### src/rtl/par2ser_com_pkg.sv
`default_nettype none
// ============================================================================
//  Module      : par2ser_com_pkg
//  Description : Shared PHY transmit definitions for the parallel-to-serial
//                stage: byte width, default COM symbol, training length and
//                the TRAIN/ACTIVE state encoding.
//  Revision    : 1.0 - initial release
// ============================================================================
package par2ser_com_pkg;

  // Width of one lane byte.
  localparam int BYTE_W = 8;

  // Width of the bit-position counter inside one byte.
  localparam int BIT_CNT_W = 3;

  // Last bit position of a byte; the capture edge ends this slot.
  localparam logic [BIT_CNT_W-1:0] LAST_BIT = 3'd7;

  // COM idle symbol used on invalid slots and throughout training.
  localparam logic [BYTE_W-1:0] IDLE_SYM_DEFAULT = 8'hBC;

  // Default number of COM words forced after reset (legal 2..15).
  localparam int unsigned MIN_COM_DEFAULT = 4;

  // Width of the training word counter.
  localparam int COM_CNT_W = 4;

  // Link state: TRAIN until enough COM words are sent, then ACTIVE.
  typedef enum logic {
    ST_TRAIN  = 1'b0,
    ST_ACTIVE = 1'b1
  } state_e;

  // True in the last bit slot of a byte, when the next word is captured.
  function automatic logic is_capture(input logic [BIT_CNT_W-1:0] cnt);
    return (cnt == LAST_BIT);
  endfunction

endpackage : par2ser_com_pkg
`default_nettype wire

### src/rtl/par2ser_com.sv
`default_nettype none
// ============================================================================
//  Module      : par2ser_com
//  Description : Parallel-to-serial stage of the PHY transmit path. Captures
//                one byte per byte slot and shifts it out MSB-first at 8x the
//                byte rate. Invalid slots carry the COM idle symbol, and after
//                reset a training run of MIN_COM COM words is forced so the
//                receiver deserializer can find byte alignment.
//  Revision    : 1.0 - initial release
// ============================================================================
module par2ser_com
  import par2ser_com_pkg::*;
#(
  // COM symbol transmitted on invalid slots and during training.
  parameter logic [BYTE_W-1:0] IDLE_SYM = IDLE_SYM_DEFAULT,
  // Number of COM words forced after reset; legal range 2..15.
  parameter int unsigned       MIN_COM  = MIN_COM_DEFAULT
) (
  input  logic              clk32f,     // bit clock, 8x the byte rate
  input  logic              reset,      // asynchronous, active low
  input  logic [BYTE_W-1:0] data_in,    // byte from the upstream mux
  input  logic              valid_in,   // data_in qualifier
  output logic              byte_tick,  // capture strobe for data_in/valid_in
  output logic              data_out,   // registered serial lane
  output logic              active      // registered training-complete flag
);

  // Training ends at the capture edge that loads word #MIN_COM. Word #1 is
  // the reset preload, so the counter already reads MIN_COM-1 at that edge.
  localparam logic [COM_CNT_W-1:0] COM_LAST = COM_CNT_W'(MIN_COM - 1);

  // Reset value of the training counter: the preloaded shift register is
  // already COM word #1.
  localparam logic [COM_CNT_W-1:0] COM_CNT_RST = 4'd1;

  // --------------------------------------------------------------------------
  // Register state
  // --------------------------------------------------------------------------
  logic [BIT_CNT_W-1:0] bit_cnt_q, bit_cnt_d;
  logic [BYTE_W-1:0]    sr_q,      sr_d;
  logic                 data_out_q, data_out_d;
  state_e               state_q,   state_d;
  logic [COM_CNT_W-1:0] com_cnt_q, com_cnt_d;
  logic                 active_q,  active_d;

  // Combinational helpers
  logic                 capture;
  logic [BYTE_W-1:0]    next_word;

  // Capture strobe decoded straight from the counter register.
  always_comb begin
    capture   = is_capture(bit_cnt_q);
    byte_tick = capture;
  end

  // Bit counter advances every edge and wraps from 7 back to 0.
  always_comb begin
    bit_cnt_d = bit_cnt_q + 3'd1;
  end

  // Bit counter register.
  always_ff @(posedge clk32f or negedge reset) begin
    if (!reset) begin
      bit_cnt_q <= '0;
    end else begin
      bit_cnt_q <= bit_cnt_d;
    end
  end

  // Select the word to load: COM while training, otherwise the qualified
  // input byte. A valid byte equal to IDLE_SYM is passed through unchanged.
  always_comb begin
    next_word = IDLE_SYM;
    if (state_q == ST_ACTIVE && valid_in) begin
      next_word = data_in;
    end
  end

  // Shift MSB-first on ordinary edges, load the next word on the capture
  // edge so consecutive words follow each other with no gap.
  always_comb begin
    data_out_d = sr_q[BYTE_W-1];
    if (capture) begin
      sr_d = next_word;
    end else begin
      sr_d = {sr_q[BYTE_W-2:0], 1'b0};
    end
  end

  // Shift register and lane output registers.
  always_ff @(posedge clk32f or negedge reset) begin
    if (!reset) begin
      sr_q       <= IDLE_SYM;
      data_out_q <= 1'b0;
    end else begin
      sr_q       <= sr_d;
      data_out_q <= data_out_d;
    end
  end

  // Training FSM: count COM words at each capture edge and switch to ACTIVE
  // when the last forced COM word is loaded. ACTIVE holds until reset.
  always_comb begin
    state_d   = state_q;
    com_cnt_d = com_cnt_q;
    active_d  = active_q;
    case (state_q)
      ST_TRAIN: begin
        if (capture) begin
          com_cnt_d = com_cnt_q + 4'd1;
          if (com_cnt_q == COM_LAST) begin
            state_d  = ST_ACTIVE;
            active_d = 1'b1;
          end
        end
      end
      ST_ACTIVE: begin
        state_d = ST_ACTIVE;
      end
      default: begin
        state_d = ST_TRAIN;
      end
    endcase
  end

  // FSM state, training counter and active flag registers.
  always_ff @(posedge clk32f or negedge reset) begin
    if (!reset) begin
      state_q   <= ST_TRAIN;
      com_cnt_q <= COM_CNT_RST;
      active_q  <= 1'b0;
    end else begin
      state_q   <= state_d;
      com_cnt_q <= com_cnt_d;
      active_q  <= active_d;
    end
  end

  // Drive registered outputs.
  always_comb begin
    data_out = data_out_q;
    active   = active_q;
  end

endmodule : par2ser_com
`default_nettype wire

### config.mk
export PLATFORM = asap7
export DESIGN_NAME = par2ser_com
export DESIGN_NICKNAME = d
export VERILOG_FILES = /design/src/rtl/par2ser_com_pkg.sv /design/src/rtl/par2ser_com.sv
export SDC_FILE = /design/constraint.sdc
export NUM_CORES = 1
export LEC_CHECK = 0
export BUFFER_PORTS_ARGS = -buffer_cell BUFx2_ASAP7_75t_R
export CORE_ASPECT_RATIO = 1.2
export CORE_MARGIN = 2
export CORE_UTILIZATION = 49
export CORNER = BC
export CTS_CLUSTER_DIAMETER = 15
export DETAILED_ROUTE_END_ITERATION = 7
export PLACE_DENSITY = 0.76
export SKIP_CTS_REPAIR_TIMING = 1
export SLEW_MARGIN = 10
export SYNTH_ARGS = -nofsm -noshare
export SYNTH_HDL_FRONTEND = slang
export SYNTH_SLANG_ARGS = --single-unit
export TNS_END_PERCENT = 5
### constraint.sdc
# times in ps, capacitances in fF
create_clock -name clk32f -period 140 [get_ports clk32f]
set_input_delay 21 -clock clk32f [delete_from_list [all_inputs] [get_ports clk32f]]
set_output_delay 21 -clock clk32f [all_outputs]
set_load 0.5 [all_outputs]
### asap7_excerpts/config.mk
# From asap7/config.mk (excerpt)
# The design's config.mk overrides what is set with ?=.
export DONT_USE_CELLS          = *x1p*_ASAP7* *xp*_ASAP7*
export DONT_USE_CELLS          += SDF* ICG*
export MIN_ROUTING_LAYER       ?= M2
export MIN_CLK_ROUTING_LAYER   ?= M4
export MAX_ROUTING_LAYER       ?= M7
### asap7_excerpts/tech.lef
# From asap7/lef/asap7_tech_1x_201209.lef (excerpt)
LAYER M2
  TYPE ROUTING ;
  DIRECTION HORIZONTAL ;
  WIDTH 0.018 ;
  PITCH 0.045 0.036 ;
END M2
LAYER M3
  TYPE ROUTING ;
  DIRECTION VERTICAL ;
  PITCH 0.036 ;
  WIDTH 0.018 ;
END M3
LAYER M4
  TYPE ROUTING ;
  DIRECTION HORIZONTAL ;
  PITCH 0.048 ;
  WIDTH 0.024 ;
END M4
LAYER M5
  TYPE ROUTING ;
  DIRECTION VERTICAL ;
  PITCH 0.048 ;
  WIDTH 0.024 ;
END M5
LAYER M6
  TYPE ROUTING ;
  DIRECTION HORIZONTAL ;
  PITCH 0.064 ;
  WIDTH 0.032 ;
END M6
LAYER M7
  TYPE ROUTING ;
  DIRECTION VERTICAL ;
  PITCH 0.064 ;
  WIDTH 0.032 ;
  TYPE ROUTING ;
  DIRECTION VERTICAL ;
END M7
# From asap7/lef/asap7sc7p5t_28_R_1x_220121a.lef (excerpt)
SITE asap7sc7p5t
  CLASS CORE ;
  SIZE 0.054 BY 0.270 ;
END asap7sc7p5t
### asap7_excerpts/setRC.tcl
# From asap7/setRC.tcl (excerpt)
# kohm/um and fF/um, for estimates until the routed wires are extracted.
set_layer_rc -layer M2 -resistance 4.62311E-02 -capacitance 1.84542E-01
set_layer_rc -layer M3 -resistance 3.63251E-02 -capacitance 1.53955E-01
set_layer_rc -layer M4 -resistance 2.03083E-02 -capacitance 1.89434E-01
set_layer_rc -layer M5 -resistance 1.93005E-02 -capacitance 1.71593E-01
set_layer_rc -layer M6 -resistance 1.18619E-02 -capacitance 1.76146E-01
set_layer_rc -layer M7 -resistance 1.25311E-02 -capacitance 1.47030E-01
set_wire_rc -signal -resistance 3.23151E-02 -capacitance 1.73323E-01
set_wire_rc -clock -resistance 5.13971E-02 -capacitance 1.44549E-01
### asap7_excerpts/cells.lib
/* Excerpt of the cell library that the flow read, with its values unchanged. Cells: for some kinds
   of gate, the type with the most instances after synthesis of the first run. Some cells of the
   worst setup path after synthesis of the first run are included. Some of that path's arcs have
   their delay table, with only the index points near the path's slews and loads. The other tables
   are samples, cut to their first index points. All files have the units and conditions of the
   first. Everything else is left out. */
/* asap7/lib/NLDM/asap7sc7p5t_INVBUF_RVT_FF_nldm_220122.lib.gz */
library (asap7sc7p5t_INVBUF_RVT_FF_nldm_211120) {
  delay_model : table_lookup;
  capacitive_load_unit (1,ff);
  leakage_power_unit : "1pW";
  time_unit : "1ps";
  voltage_unit : "1V";
  input_threshold_pct_fall : 50;
  input_threshold_pct_rise : 50;
  nom_temperature : 0;
  nom_voltage : 0.77;
  output_threshold_pct_fall : 50;
  output_threshold_pct_rise : 50;
  slew_lower_threshold_pct_fall : 10;
  slew_lower_threshold_pct_rise : 10;
  slew_upper_threshold_pct_fall : 90;
  slew_upper_threshold_pct_rise : 90;
  operating_conditions (PVT_0P77V_0C) {
    process : 1;
    temperature : 0;
    voltage : 0.77;
  }
  lu_table_template (delay_template_7x7_x1) {
    variable_1 : input_net_transition;
    variable_2 : total_output_net_capacitance;
  }
  cell (BUFx6f_ASAP7_75t_R) {
    area : 0.1458;
    pin (Y) {
      direction : output;
      function : "A";
      max_capacitance : 184.32;
      timing () {
        related_pin : "A";
        timing_sense : positive_unate;
        timing_type : combinational;
        cell_fall (delay_template_7x7_x1) {
          index_1 ("5, 10, 20, 40");
          index_2 ("2.88, 5.76, 11.52, 23.04");
          values ( \
            "11.6621, 13.293, 16.0337, 20.8956", \
            "13.3651, 14.9841, 17.745, 22.5971", \
            "16.4406, 18.0847, 20.795, 25.6444", \
            "20.8547, 22.59, 25.426, 30.38" \
          );
        }
      }
    }
    pin (A) {
      direction : input;
      capacitance : 1.33316;
      rise_capacitance : 1.33316;
      fall_capacitance : 1.32962;
    }
  }
  cell (INVx1_ASAP7_75t_R) {
    area : 0.04374;
    leakage_power () {
      value : 32.6162;
    }
    pin (Y) {
      direction : output;
      function : "!A";
      max_capacitance : 46.08;
    }
    pin (A) {
      direction : input;
      capacitance : 0.683716;
      rise_capacitance : 0.683678;
      fall_capacitance : 0.683716;
    }
  }
}
/* asap7/lib/NLDM/asap7sc7p5t_SIMPLE_RVT_FF_nldm_211120.lib.gz */
library (asap7sc7p5t_SIMPLE_RVT_FF_nldm_250407) {
  lu_table_template (delay_template_7x7) {
    variable_1 : input_net_transition;
    variable_2 : total_output_net_capacitance;
  }
  cell (OR3x1_ASAP7_75t_R) {
    area : 0.08748;
    pin (Y) {
      direction : output;
      function : "(A) + (B) + (C)";
      max_capacitance : 46.08;
      timing () {
        related_pin : "C";
        timing_sense : positive_unate;
        timing_type : combinational;
        cell_fall (delay_template_7x7) {
          index_1 ("5, 10");
          index_2 ("0.72, 1.44, 2.88");
          values ( \
            "19.7481, 22.3152, 26.5745", \
            "20.6325, 23.1986, 27.4568" \
          );
        }
      }
    }
    pin (A) {
      direction : input;
      capacitance : 0.653695;
      rise_capacitance : 0.653695;
      fall_capacitance : 0.652467;
    }
    pin (B) {
      direction : input;
      capacitance : 0.613187;
      rise_capacitance : 0.60146;
      fall_capacitance : 0.613187;
    }
    pin (C) {
      direction : input;
      capacitance : 0.646268;
      rise_capacitance : 0.633163;
      fall_capacitance : 0.646268;
    }
  }
  cell (OR3x2_ASAP7_75t_R) {
    area : 0.10206;
    pin (Y) {
      direction : output;
      function : "(A) + (B) + (C)";
      max_capacitance : 92.16;
      timing () {
        related_pin : "A";
        timing_sense : positive_unate;
        timing_type : combinational;
        cell_fall (delay_template_7x7) {
          index_1 ("10, 20, 40");
          index_2 ("2.88, 5.76");
          values ( \
            "26.8677, 31.597", \
            "29.7121, 34.4338", \
            "35.246, 39.9826" \
          );
        }
      }
    }
    pin (A) {
      direction : input;
      capacitance : 0.654571;
      rise_capacitance : 0.654571;
      fall_capacitance : 0.653536;
    }
    pin (B) {
      direction : input;
      capacitance : 0.613134;
      rise_capacitance : 0.601292;
      fall_capacitance : 0.613134;
    }
    pin (C) {
      direction : input;
      capacitance : 0.643408;
      rise_capacitance : 0.630368;
      fall_capacitance : 0.643408;
    }
  }
  cell (OR4x1_ASAP7_75t_R) {
    area : 0.10206;
    cell_leakage_power : 68.2901;
    leakage_power () {
      value : 68.2901;
    }
    pin (Y) {
      direction : output;
      function : "(A) + (B) + (C) + (D)";
      max_capacitance : 46.08;
    }
    pin (A) {
      direction : input;
      capacitance : 0.65693;
      rise_capacitance : 0.65693;
      fall_capacitance : 0.65538;
    }
    pin (B) {
      direction : input;
      capacitance : 0.613645;
      rise_capacitance : 0.602144;
      fall_capacitance : 0.613645;
    }
    pin (C) {
      direction : input;
      capacitance : 0.612334;
      rise_capacitance : 0.599666;
      fall_capacitance : 0.612334;
    }
    pin (D) {
      direction : input;
      capacitance : 0.630443;
      rise_capacitance : 0.61667;
      fall_capacitance : 0.630443;
    }
  }
  cell (XOR2x2_ASAP7_75t_R) {
    area : 0.16038;
    pin (Y) {
      direction : output;
      function : "(A * !B) + (!A * B)";
      max_capacitance : 92.16;
      timing () {
        related_pin : "B";
        timing_sense : non_unate;
        timing_type : combinational;
        cell_rise (delay_template_7x7) {
          index_1 ("10, 20");
          index_2 ("1.44, 2.88, 5.76");
          values ( \
            "25.3921, 28.0178, 32.4869", \
            "28.3523, 30.9757, 35.4471" \
          );
        }
      }
    }
    pin (A) {
      direction : input;
      capacitance : 0.995826;
      rise_capacitance : 0.918719;
      fall_capacitance : 0.995826;
    }
    pin (B) {
      direction : input;
      capacitance : 1.08174;
      rise_capacitance : 1.08174;
      fall_capacitance : 1.0752;
    }
  }
}
/* asap7/lib/NLDM/asap7sc7p5t_SEQ_RVT_FF_nldm_220123.lib */
library (asap7sc7p5t_SEQ_RVT_FF_nldm_220123) {
  lu_table_template (delay_template_7x7) {
    variable_1 : input_net_transition;
    variable_2 : total_output_net_capacitance;
  }
  power_lut_template (passive_power_template_7x1) {
    variable_1 : input_transition_time;
  }
  cell (DFFASRHQNx1_ASAP7_75t_R) {
    area : 0.37908;
    leakage_power () {
      value : 190.671;
    }
    pin (QN) {
      direction : output;
      function : "IQN";
      max_capacitance : 46.08;
      timing () {
        related_pin : "CLK";
        timing_sense : non_unate;
        timing_type : rising_edge;
        cell_fall (delay_template_7x7) {
          index_1 ("5, 10, 20");
          index_2 ("2.88, 5.76");
          values ( \
            "46.7566, 56.3899", \
            "48.2945, 57.9249", \
            "51.0991, 60.73" \
          );
        }
      }
    }
    pin (CLK) {
      direction : input;
      capacitance : 0.503152;
      rise_capacitance : 0.503152;
      fall_capacitance : 0.502958;
      internal_power () {
        when : "(!D * !RESETN * !SETN * !QN)";
        rise_power (passive_power_template_7x1) {
          index_1 ("5, 10");
          values ( \
            "0.3345, 0.32966" \
          );
        }
      }
    }
    pin (D) {
      direction : input;
      capacitance : 0.623429;
      rise_capacitance : 0.623429;
      fall_capacitance : 0.620511;
    }
    pin (RESETN) {
      direction : input;
      capacitance : 0.802909;
      rise_capacitance : 0.802909;
      fall_capacitance : 0.800303;
    }
    pin (SETN) {
      direction : input;
      capacitance : 1.16446;
      rise_capacitance : 1.16211;
      fall_capacitance : 1.16446;
    }
    ff (IQN,IQNN) {
      clear : "!SETN";
      clocked_on : "CLK";
      next_state : "!D";
      preset : "!RESETN";
    }
  }
}
Yosys cells after proc, flatten, opt, wreduce, memory -nomap -nowiden
Cells that the tools add are included.
{"block": "op_classes", "bitwise_logic": 1, "n_reduce_logical": 3, "add_sub_neg": 2, "muxes": 5, "n_eq_ne": 2}
{"op": "$mux W8", "count": 2}
{"op": "$add A4 B1 Y4 const B", "count": 1}
{"op": "$eq A4 B2 Y1 const B", "count": 1}
{"op": "$add A3 B1 Y3 const B", "count": 1}
{"op": "$eq A3 B3 Y1 const B", "count": 1}
{"op": "$reduce_and A3 Y1", "count": 1}
{"op": "$mux W1", "count": 2}
{"op": "$pmux W1 S2", "count": 1}
{"op": "$reduce_and A2 Y1", "count": 1}
{"op": "$logic_and A1 B1 Y1", "count": 1}
{"op": "$not A1 Y1", "count": 1}
{"block": "word_totals", "ff_bits": 18, "word_cells": 19, "input_bits": 11, "out_inout_bits": 3}

Depth between registers and ports, before layout
Gate-level depths: netlist of the first run.
{"block": "depth", "word_depth": 4, "mapped_depth": 5, "depth_no_buf": 4}

Worst setup path before layout of the first run
No wires, ideal clock.
{"block": "synth_path", "path_kind": "register to register", "start": "register bit_cnt_q[0]", "end": "register com_cnt_q[1]", "setup_time_ps": 14.7, "required_time_ps": 125.3, "n_path_buf": 1, "stages_incl_launch_ff": 5, "arrival_ps": 140.4, "setup_slack_ps": -15.1, "cell_sequence": "DFFASRHQNx1 OR3x2 BUFx6f OR3x1 XOR2x2"}
{"block": "synth_via", "elab_chain_cells": 2}
{"element": "start, declared", "line_no": "par2ser_com.sv:39", "text": "logic [BIT_CNT_W-1:0] bit_cnt_q, bit_cnt_d;"}
{"element": "start signal, assigned", "line_no": "par2ser_com.sv:66", "text": "bit_cnt_q <= bit_cnt_d;"}
{"element": "$eq A3 B3 Y1", "line_no": "par2ser_com_pkg.sv:37", "text": "return (cnt == LAST_BIT);"}
{"element": "$reduce_and A2 Y1 (no line)"}
{"element": "end signal, assigned", "line_no": "par2ser_com.sv:134", "text": "com_cnt_q <= com_cnt_d;"}
{"element": "end, declared", "line_no": "par2ser_com.sv:43", "text": "logic [COM_CNT_W-1:0] com_cnt_q, com_cnt_d;"}
Every way passes these cells.
A chain may end at the register's enable or synchronous reset.

Final worst setup path of the first run
{"block": "layout_path", "start": "register bit_cnt_q[0]", "end": "output byte_tick"}
{"block": "layout_via", "elab_chain_cells": 1}
{"element": "$eq A3 B3 Y1", "line_no": "par2ser_com_pkg.sv:37"}
{"element": "end, declared", "line_no": "par2ser_com.sv:23", "text": "output logic byte_tick,"}
Every way passes these cells.

Use of the excerpt's cells after synthesis of the first run
{"cell": "DFFASRHQNx1", "count": 18, "area_um2": 6.823}
{"cell": "INVx1", "count": 14, "area_um2": 0.612}
{"cell": "OR4x1", "count": 7, "area_um2": 0.714}
{"cell": "XOR2x2", "count": 3, "area_um2": 0.481}
{"cell": "BUFx6f", "count": 2, "area_um2": 0.292}
{"cell": "OR3x2", "count": 1, "area_um2": 0.102}
{"cell": "OR3x1", "count": 1, "area_um2": 0.087}
{"cell": "types not in the excerpt (12)", "count": 21, "area_um2": 2.143}
{"cell": "all cells", "count": 67, "area_um2": 11.256}

Cell delays on the worst setup path before layout of the first run
No wires, ideal clock.
{"block": "synth_launch", "path_kind": "register to register", "launch_clock_arrival_ps": 0.0}
{"cell": "DFFASRHQNx1", "pins": "CLK -> QN", "edge_in_out": "rise -> fall", "in_slew_ps": 0.0, "fanout": 4, "output_load_fF": 2.89, "arc_delay_ps": 45.2, "t_out_ps": 45.2}
{"cell": "OR3x2", "pins": "A -> Y", "edge_in_out": "fall -> fall", "in_slew_ps": 26.9, "fanout": 3, "output_load_fF": 3.21, "arc_delay_ps": 32.2, "t_out_ps": 77.4}
{"cell": "BUFx6f", "pins": "A -> Y", "edge_in_out": "fall -> fall", "in_slew_ps": 14.9, "fanout": 10, "output_load_fF": 6.92, "arc_delay_ps": 17.1, "t_out_ps": 94.5}
{"cell": "OR3x1", "pins": "C -> Y", "edge_in_out": "fall -> fall", "in_slew_ps": 9.5, "fanout": 1, "output_load_fF": 1.08, "arc_delay_ps": 21.8, "t_out_ps": 116.3}
{"cell": "XOR2x2", "pins": "B -> Y", "edge_in_out": "fall -> rise", "in_slew_ps": 10.7, "fanout": 1, "output_load_fF": 0.62, "arc_delay_ps": 24.1, "t_out_ps": 140.4}
{"block": "synth_capture", "arrival_ps": 140.4, "required_time_ps": 125.3, "setup_slack_ps": -15.1}

==> results of run 1 <==
flip-flops by register name, indices dropped and copies added (netlist names):
register	flops
sr_q	8
bit_cnt_q	3
state_q	1
data_out	1
com_cnt_q	4
active	1
worst paths after layout:
kind,end,depth (start not counted),slack [ps],start
max,byte_tick,4,-29,bit_cnt_q[0]
min,data_out,2,6,reset
max reg2reg,sr_q[1],5,-12,bit_cnt_q[0]
min reg2reg,data_out,1,33,sr_q[7]
max in group asynchronous,sr_q[3],2,101,reset
min in group clk32f,sr_q[0],3,8,data_in[0]
logic make-up after synthesis:
logic type	synth area share
compound gates	0.0907
other cells	0.00389
xor+xnor	0.0725
simple gates	0.133
flops	0.606
buf+inv	0.0933
where the power goes:
part	switching, W	total [W]	internal [W]
logic	0.0000137	0.0000241	0.0000104
registers	0.00000136	0.000147	0.000145
clock network	0.0000553	0.0000847	0.0000294
total	0.0000704	0.000256	0.000185
cell usage after synthesis, drive strengths merged:
cell type and n:
INV 15, BUF 3, OR3 2, OR5 1, AND4 3, OR4 7
DFFASRHQN 18, OA21 6, AO21 2, XNOR2 2, NAND2 1, OAI21 2
TIEHI 1, XOR2 3, NOR2 1
layer usage:
metal | share of wire | up-vias | track usage
M7 | 0 | - | 0
M6 | 0 | 0 | 0
M5 | 0.041 | 0 | 0.0141
M4 | 0.098 | 11 | 0.0167
M3 | 0.52 | 38 | 0.0602
M2 | 0.34 | 422 | 0.0634
M1 | - | 288 | -
through the flow:
stage / cell area [um2] / setup TNS [ps] / hold slack [ps] / worst slack (ps)
after floorplan: 12.0 / -44.1 / -4.79 / -12.1
after global placement: 14.3 / -0.596 / 29.5 / -0.596
after detailed placement: 14.3 / -2.74 / 30.7 / -2.74
after CTS: 14.5 / -57.5 / -5.11 / -36.4
after global routing: 15.3 / -126 / 6.23 / -33.7
final: 15.3 / -95.4 / 6.26 / -29.4
cell type report:
| class | instances | area (um2) | area share |
|---|---|---|---|
| timing repair buffer | 28 | 2.35 | 0.153 |
| multi-input combinational | 30 | 3.40 | 0.222 |
| inverter | 15 | 0.685 | 0.0448 |
| tap | 36 | 1.05 | 0.0686 |
| clock buffer | 3 | 0.219 | 0.0143 |
| tie | 18 | 0.787 | 0.0514 |
| sequential | 18 | 6.82 | 0.446 |
placed cells by master, fill, tap and decap left out, types with 2 or more instances in the layout:
cell type / count
DFFASRHQNx1: 18
TIEHIx1: 18
BUFx2: 18
INVx1: 14
BUFx3: 11
OR4x1: 7
OA21x2: 6
AND4x1: 3
XOR2x2: 3
AO21x1: 2
OAI21x1: 2
BUFx6f: 2
critical path, cell delays in order, from the launching register on:
cell and delay (ps):
DFFASRHQNx1 45, OR3x2 33, INVx3 11, BUFx6f 14
BUFx6f 11
==> flow_summary.json, run 1 <==
{
  "drc": 0,
  "hold_path_class": "input port to asynchronous set/reset pin",
  "dp.cells": 137,
  "clkTransAtPathRegs_ps": 21,
  "synth_area_leaders": "DFFASRHQNx1, OR4x1, INVx1",
  "syn_to_final_growth_pct": 36.0,
  "grt_use_total": 0.0314,
  "syn-cell-area_um2": 11.3,
  "maxCapViolCount": 0,
  "die_w_um": 8.38,
  "end_kind": "output pin",
  "hold_violations": 0,
  "synth_top_area_cell": "DFFASRHQNx1",
  "grt_pass1_wl_um": 318,
  "first_global_vias": 708,
  "synth_cell_types": 19,
  "critPathKind": "flip-flop to output pin",
  "drt-total-wl_um": 194,
  "avgSynthCellArea_um2": 0.168,
  "fin_cells": 148,
  "tightest_slew_ps": 63.6,
  "ys_seq_elements": 18,
  "cts_tree": "done",
  "drive_gt1_frac": 0.393,
  "num_vias": 759,
  "min_period_ps": 169,
  "rsz0062_at_grt": "yes",
  "avgViaCountPerCell": 5.13,
  "fillers": 109,
  "utilization": 0.729,
  "start_kind": "flip-flop",
  "wl_per_cell_um": 1.31,
  "cp_max_fo": 5,
  "wl_m2_um": 65,
  "numPortBuffers": 13,
  "final_max_slew_viol_count": 0,
  "gp_congestion": 0.497,
  "p_leak_nw": 7.74,
  "netlist_instances": 67,
  "arrival_ps": 148,
  "die_y_um": 9.25,
  "failed_checks": "negative setup slack",
  "die-area_um2": 77.5,
  "io_pins": 14,
  "yosysWarnings": 1,
  "fin_total_pwr_w": 0.000256,
  "drt_first_pass_iters": 2,
  "fin_ws_ps": -29.4,
  "fin_crit_sh": 1.21,
  "fmax_mhz": 5900,
  "yosysTopAreaCellShare": 0.606,
  "cp.required_ps": 119,
  "cts_buffers": 3,
  "yosysSeqAreaShare": 0.606,
  "ctsHtreeMaxLevel": 1,
  "dr_wl_m4_um": 19,
  "dpl.hpwl_um": 150,
  "core_area_um2": 21.0,
  "ir_drop_uv": 6540,
  "cts-root-buf": "BUFx2",
  "clk_path_buf_depth": 2,
  "grt_overflow_total": 0,
  "outcome": "finished, violations left",
  "drt-initial-drc-count": 6,
  "wl_m3_um": 101,
  "numClockSinks": 18,
  "route.antenna.remaining_nets": 0,
  "power_density_nw_per_um2": 16700,
  "clock_skew_ps": 2.30,
  "initial_utilization": 0.536,
  "num_rows": 18,
  "nets": 125,
  "clock_latency_ps": 32,
  "slew_headroom": 0.801,
  "grt_max_degree": 19,
  "setup_viol": 11,
  "diodes": 0
}
No activity file was read; power rests on OpenSTA's default activity.
==> inputs of run 2 (changes only) <==
Settings changed: TNS_END_PERCENT 5 to 30.
==> run 2 against run 1 <==
Against the previous run:
- clock power hardly changed
- the flow still finishes with violations (negative setup slack)
- setup slack gained 0.52 ps
- highest routed layer unchanged
- non-clock buffer count rose by 2
==> flow_summary.json, run 2 (synthesis results as in run 1) <==
{
  "first_global_vias": 708,
  "start_kind": "flip-flop",
  "clk_path_buf_depth": 2,
  "clock_latency_ps": 32,
  "ctsHtreeMaxLevel": 1,
  "final_cell_mix": "DFFASRHQNx1, TIEHIx1, BUFx2, INVx1, BUFx3",
  "failed_checks": "negative setup slack",
  "drc": 0,
  "cp_top_family": "flip-flops",
  "cp_cell_sequence": "OR3x2 > INVx3 > BUFx6f > BUFx6f",
  "pre_cts_ws_ps": -2.74,
  "grt_pass1_wl_um": 318,
  "route.antenna.remaining_nets": 0,
  "min_period_ps": 169,
  "numClockSinks": 18,
  "ir_drop_uv": 6530,
  "numPortBuffers": 13,
  "grt_overflow_total": 0,
  "diodes": 0,
  "cp.required_ps": 119,
  "drt_first_pass_iters": 2,
  "holdWs_ps": 6.28,
  "fillers": 108,
  "critPathBufInv": 3,
  "cts-root-buf": "BUFx2",
  "die_y_um": 9.25,
  "tns_ps": -128,
  "cts_buffers": 3,
  "drt-total-wl_um": 197,
  "end_kind": "output pin",
  "placed_area_um2": 14.3,
  "wl_m2_um": 67,
  "hold_violations": 0,
  "cp_max_fo": 5,
  "syn_to_final_growth_pct": 38.1,
  "slew_headroom": 0.800,
  "regMostFlops": "sr_q",
  "wl_m3_um": 102,
  "power_density_nw_per_um2": 16400,
  "fmax_mhz": 5920,
  "rsz0062_at_grt": "yes",
  "nets": 127,
  "hold_path_class": "input port to asynchronous set/reset pin",
  "multi_input_comb_area_um2": 3.40,
  "drive_gt1_frac": 0.404,
  "grt_use_total": 0.0314,
  "p_leak_nw": 8.21,
  "cp_slowest_cell": "DFFASRHQNx1",
  "tightest_slew_ps": 64.1,
  "gp_congestion": 0.497,
  "clkTransAtPathRegs_ps": 21,
  "arrival_ps": 148,
  "drt-initial-drc-count": 15,
  "io_pins": 14,
  "setup_viol": 12,
  "num_vias": 759,
  "fin_ws_ps": -28.9,
  "die_w_um": 8.38,
  "grt_max_degree": 19,
  "stdcell_area_um2": 15.5,
  "critPathKind": "flip-flop to output pin",
  "initial_utilization": 0.536,
  "slowest_delay_ps": 45,
  "cp_common_cell": "BUFx6f",
  "core_area_um2": 21.0,
  "num_rows": 18,
  "dr_wl_m4_um": 18,
  "fin_crit_sh": 1.21,
  "dpl.hpwl_um": 150,
  "final-seq-area_um2": 6.82,
  "die-area_um2": 77.5,
  "final_max_slew_viol_count": 0,
  "cts_tree": "done",
  "largest_reg_flops": 8,
  "outcome": "finished, violations left",
  "avgViaCountPerCell": 5.06,
  "wl_per_cell_um": 1.31,
  "utilization": 0.740,
  "top_regs": "sr_q (8), com_cnt_q (4), bit_cnt_q (3)",
  "clock_skew_ps": 2.25,
  "maxCapViolCount": 0
}
==> run 2: path summary, 6_finish.rpt <==
kind	startpoint	endpoint	slack [ps]	cells after the start
setup reg to reg	bit_cnt_q[0]	sr_q[5]	-12	5
max in group asynchronous	reset	sr_q[3]	101	2
min in group clk32f	data_in[0]	sr_q[0]	8	3
hold reg to reg	sr_q[7]	data_out	33	1
setup / recovery	bit_cnt_q[0]	byte_tick	-29	4
hold / removal	reset	data_out	6	2
==> run 2: per-stage QoR <==
step / power, W / std cells
after global routing: 0.000262 / 150
final: 0.000256 / 150
after CTS: 0.000254 / 140
after detailed placement: 0.000173 / 137
after global placement: 0.000173 / 137
after floorplan: 0.000161 / 84
==> run 2: where the power goes <==
group / total (W) / leakage [nW] / switching (W) / internal, W
Clock: 0.0000845 / 0.130 / 0.0000552 / 0.0000293
Combinational: 0.0000243 / 5.98 / 0.0000138 / 0.0000104
Sequential: 0.000147 / 2.10 / 0.00000136 / 0.000145
Total: 0.000256 / 8.21 / 0.0000704 / 0.000185
==> run 2: per-layer routing <==
layer / global-route usage / vias to the layer above / share of wire
M7: 0 / - / 0
M6: 0 / 0 / 0
M5: 0.0141 / 0 / 0.041
M4: 0.0167 / 11 / 0.091
M3: 0.0602 / 38 / 0.52
M2: 0.0634 / 418 / 0.34
M1: - / 292 / -
==> run 2: final cells by class <==
type / count / share of cell area
clock buffer: 3 / 0.0141
inverter: 15 / 0.0441
multi-input combinational: 30 / 0.219
sequential: 18 / 0.439
tap: 36 / 0.0675
tie: 18 / 0.0507
timing repair buffer: 30 / 0.166
==> inputs of run 3 (changes only) <==
Settings changed: PLACE_DENSITY 0.76 to 0.73.
Clock period 140 ps to 210 ps, I/O delays scaled along.
==> run 3 against run 2 <==
Against the previous run:
- the run now ends clean
- count of clock-buffer cells in the layout did not move
- cell count decreased by 11%
- clock skew down 0.36 ps
- critical path type unchanged
==> flow_summary.json, run 3 (synthesis results as in run 1) <==
{
  "cp_max_fo": 12,
  "critPathKind": "flip-flop to output pin",
  "r2r-start": "bit_cnt_q[0]",
  "pwr-share-clk": 0.329,
  "clock_skew_ps": 1.89,
  "power_density_nw_per_um2": 12100,
  "critPathBufInv": 2,
  "numPortBuffers": 13,
  "min_period_ps": 202,
  "drt-initial-drc-count": 17,
  "regMostFlops": "sr_q",
  "fin_total_pwr_w": 0.000168,
  "ctsHtreeMaxLevel": 1,
  "rrSetupSlack_ps": 38,
  "swShare": 0.270,
  "grt_overflow_total": 0,
  "r2r-end": "com_cnt_q[0]",
  "cp_cell_sequence": "OR3x2 > INVx2 > BUFx2",
  "r2r_cells": 4,
  "arrival_ps": 171,
  "dpl.hpwl_um": 139,
  "grt.m2_usage": 0.0610,
  "route.antenna.remaining_nets": 0,
  "wl_per_cell_um": 1.26,
  "tightest_slew_ps": 61.7,
  "final_cell_mix": "DFFASRHQNx1, TIEHIx1, BUFx2, INVx1, OR4x1",
  "start_kind": "flip-flop",
  "multi_input_comb_area_um2": 3.34,
  "maxCapViolCount": 0,
  "p_leak_nw": 5.83,
  "rsz0062_at_grt": "no",
  "gp_congestion": 0.510,
  "fmax_mhz": 4950,
  "slew_headroom": 0.807,
  "grt_use_total": 0.0283,
  "die-area_um2": 77.5,
  "final-seq-area_um2": 6.82,
  "avgViaCountPerCell": 4.91,
  "fin_cells": 133,
  "setup_viol": 0,
  "m3_usage": 0.0470,
  "drt_first_pass_iters": 2,
  "clk_path_buf_depth": 2,
  "first_global_vias": 600,
  "cp_slowest_cell": "DFFASRHQNx1",
  "diodes": 0,
  "tns_ps": 0,
  "cp.required_ps": 179,
  "drt-total-wl_um": 168,
  "hold_violations": 0,
  "p_switching_w": 0.0000453,
  "largest_reg_flops": 8,
  "p_seq_frac": 0.583,
  "cp_top_family": "flip-flops",
  "cts_tree": "done",
  "initial_utilization": 0.536,
  "numClockSinks": 18,
  "clkTransAtPathRegs_ps": 21,
  "outcome": "finished clean",
  "drive_gt1_frac": 0.289,
  "nets": 110,
  "hold_path_class": "input port to asynchronous set/reset pin",
  "dp.cells": 130,
  "cts-root-buf": "BUFx2",
  "clock_latency_ps": 31,
  "ir_drop_uv": 4030,
  "num_vias": 653,
  "drc": 0,
  "holdWs_ps": 4.41,
  "p_int_w": 0.000122,
  "slowest_delay_ps": 52,
  "final_max_slew_viol_count": 0,
  "fin_crit_sh": 0.962,
  "syn_to_final_growth_pct": 22.9,
  "grt_util_m4": 0.0177,
  "grt.busiest_layer": "M2",
  "grt_pass1_wl_um": 276,
  "io_pins": 14,
  "end_kind": "output pin",
  "die_y_um": 9.25,
  "cts_buffers": 3,
  "die_w_um": 8.38,
  "combPwrFrac": 0.088,
  "top_regs": "sr_q (8), com_cnt_q (4), bit_cnt_q (3)",
  "grt_max_degree": 19,
  "fillers": 116,
  "core_area_um2": 21.0,
  "num_rows": 18
}
==> run 3: worst register-to-register path, stage delays in order, from the launching register on <==
cell and delay, ps:
DFFASRHQNx1 52, OR3x2 42, INVx2 25, NAND2x1 15, XOR2x2 27
==> run 3: cell type report <==
| type | count | area share |
|---|---|---|
| inverter | 15 | 0.0485 |
| tie | 18 | 0.0569 |
| sequential | 18 | 0.493 |
| tap | 36 | 0.0759 |
| clock buffer | 3 | 0.0158 |
| multi-input combinational | 30 | 0.241 |
| timing repair buffer | 13 | 0.0685 |
==> run 3: how the worst max path moves through the flow <==
stage,start,to,slack (ps),cells past startpoint
after global placement,bit_cnt_q[0],com_cnt_q[0],42,4
final,bit_cnt_q[0],byte_tick,8,3
after floorplan,bit_cnt_q[0],com_cnt_q[1],55,4
after detailed placement,bit_cnt_q[0],com_cnt_q[0],40,4
after global routing,bit_cnt_q[0],byte_tick,2,3
after CTS,bit_cnt_q[0],byte_tick,7,3
==> run 3: power groups by stage <==
stage	logic, W	clock network [W]	registers (W)
2_1_floorplan	0.00000681	0	0.000101
3_3_place_gp	0.0000148	0	0.000101
3_5_place_dp	0.0000147	0	0.000101
4_1_cts	0.0000148	0.0000563	0.0000978
5_1_grt	0.0000159	0.0000596	0.0000978
6_report	0.0000148	0.0000552	0.0000978
==> run 3: stage by stage <==
| stage | cell area (um2) | setup slack (ps) | util |
|---|---|---|---|
| finish | 13.8 | 7.96 | 0.659 |
| floorplan | 12.0 | 54.9 | - |
| CTS | 13.8 | 7.23 | 0.659 |
| detailed placement | 13.6 | 39.6 | 0.649 |
| global placement | 13.6 | 42.4 | 0.649 |
| global route | 13.8 | 2.15 | 0.659 |
==> run 3: metal layers <==
layer,routed length (um),part of all wire
M7,0,0
M6,0,0
M5,9,0.054
M4,19,0.11
M3,75,0.45
M2,64,0.38
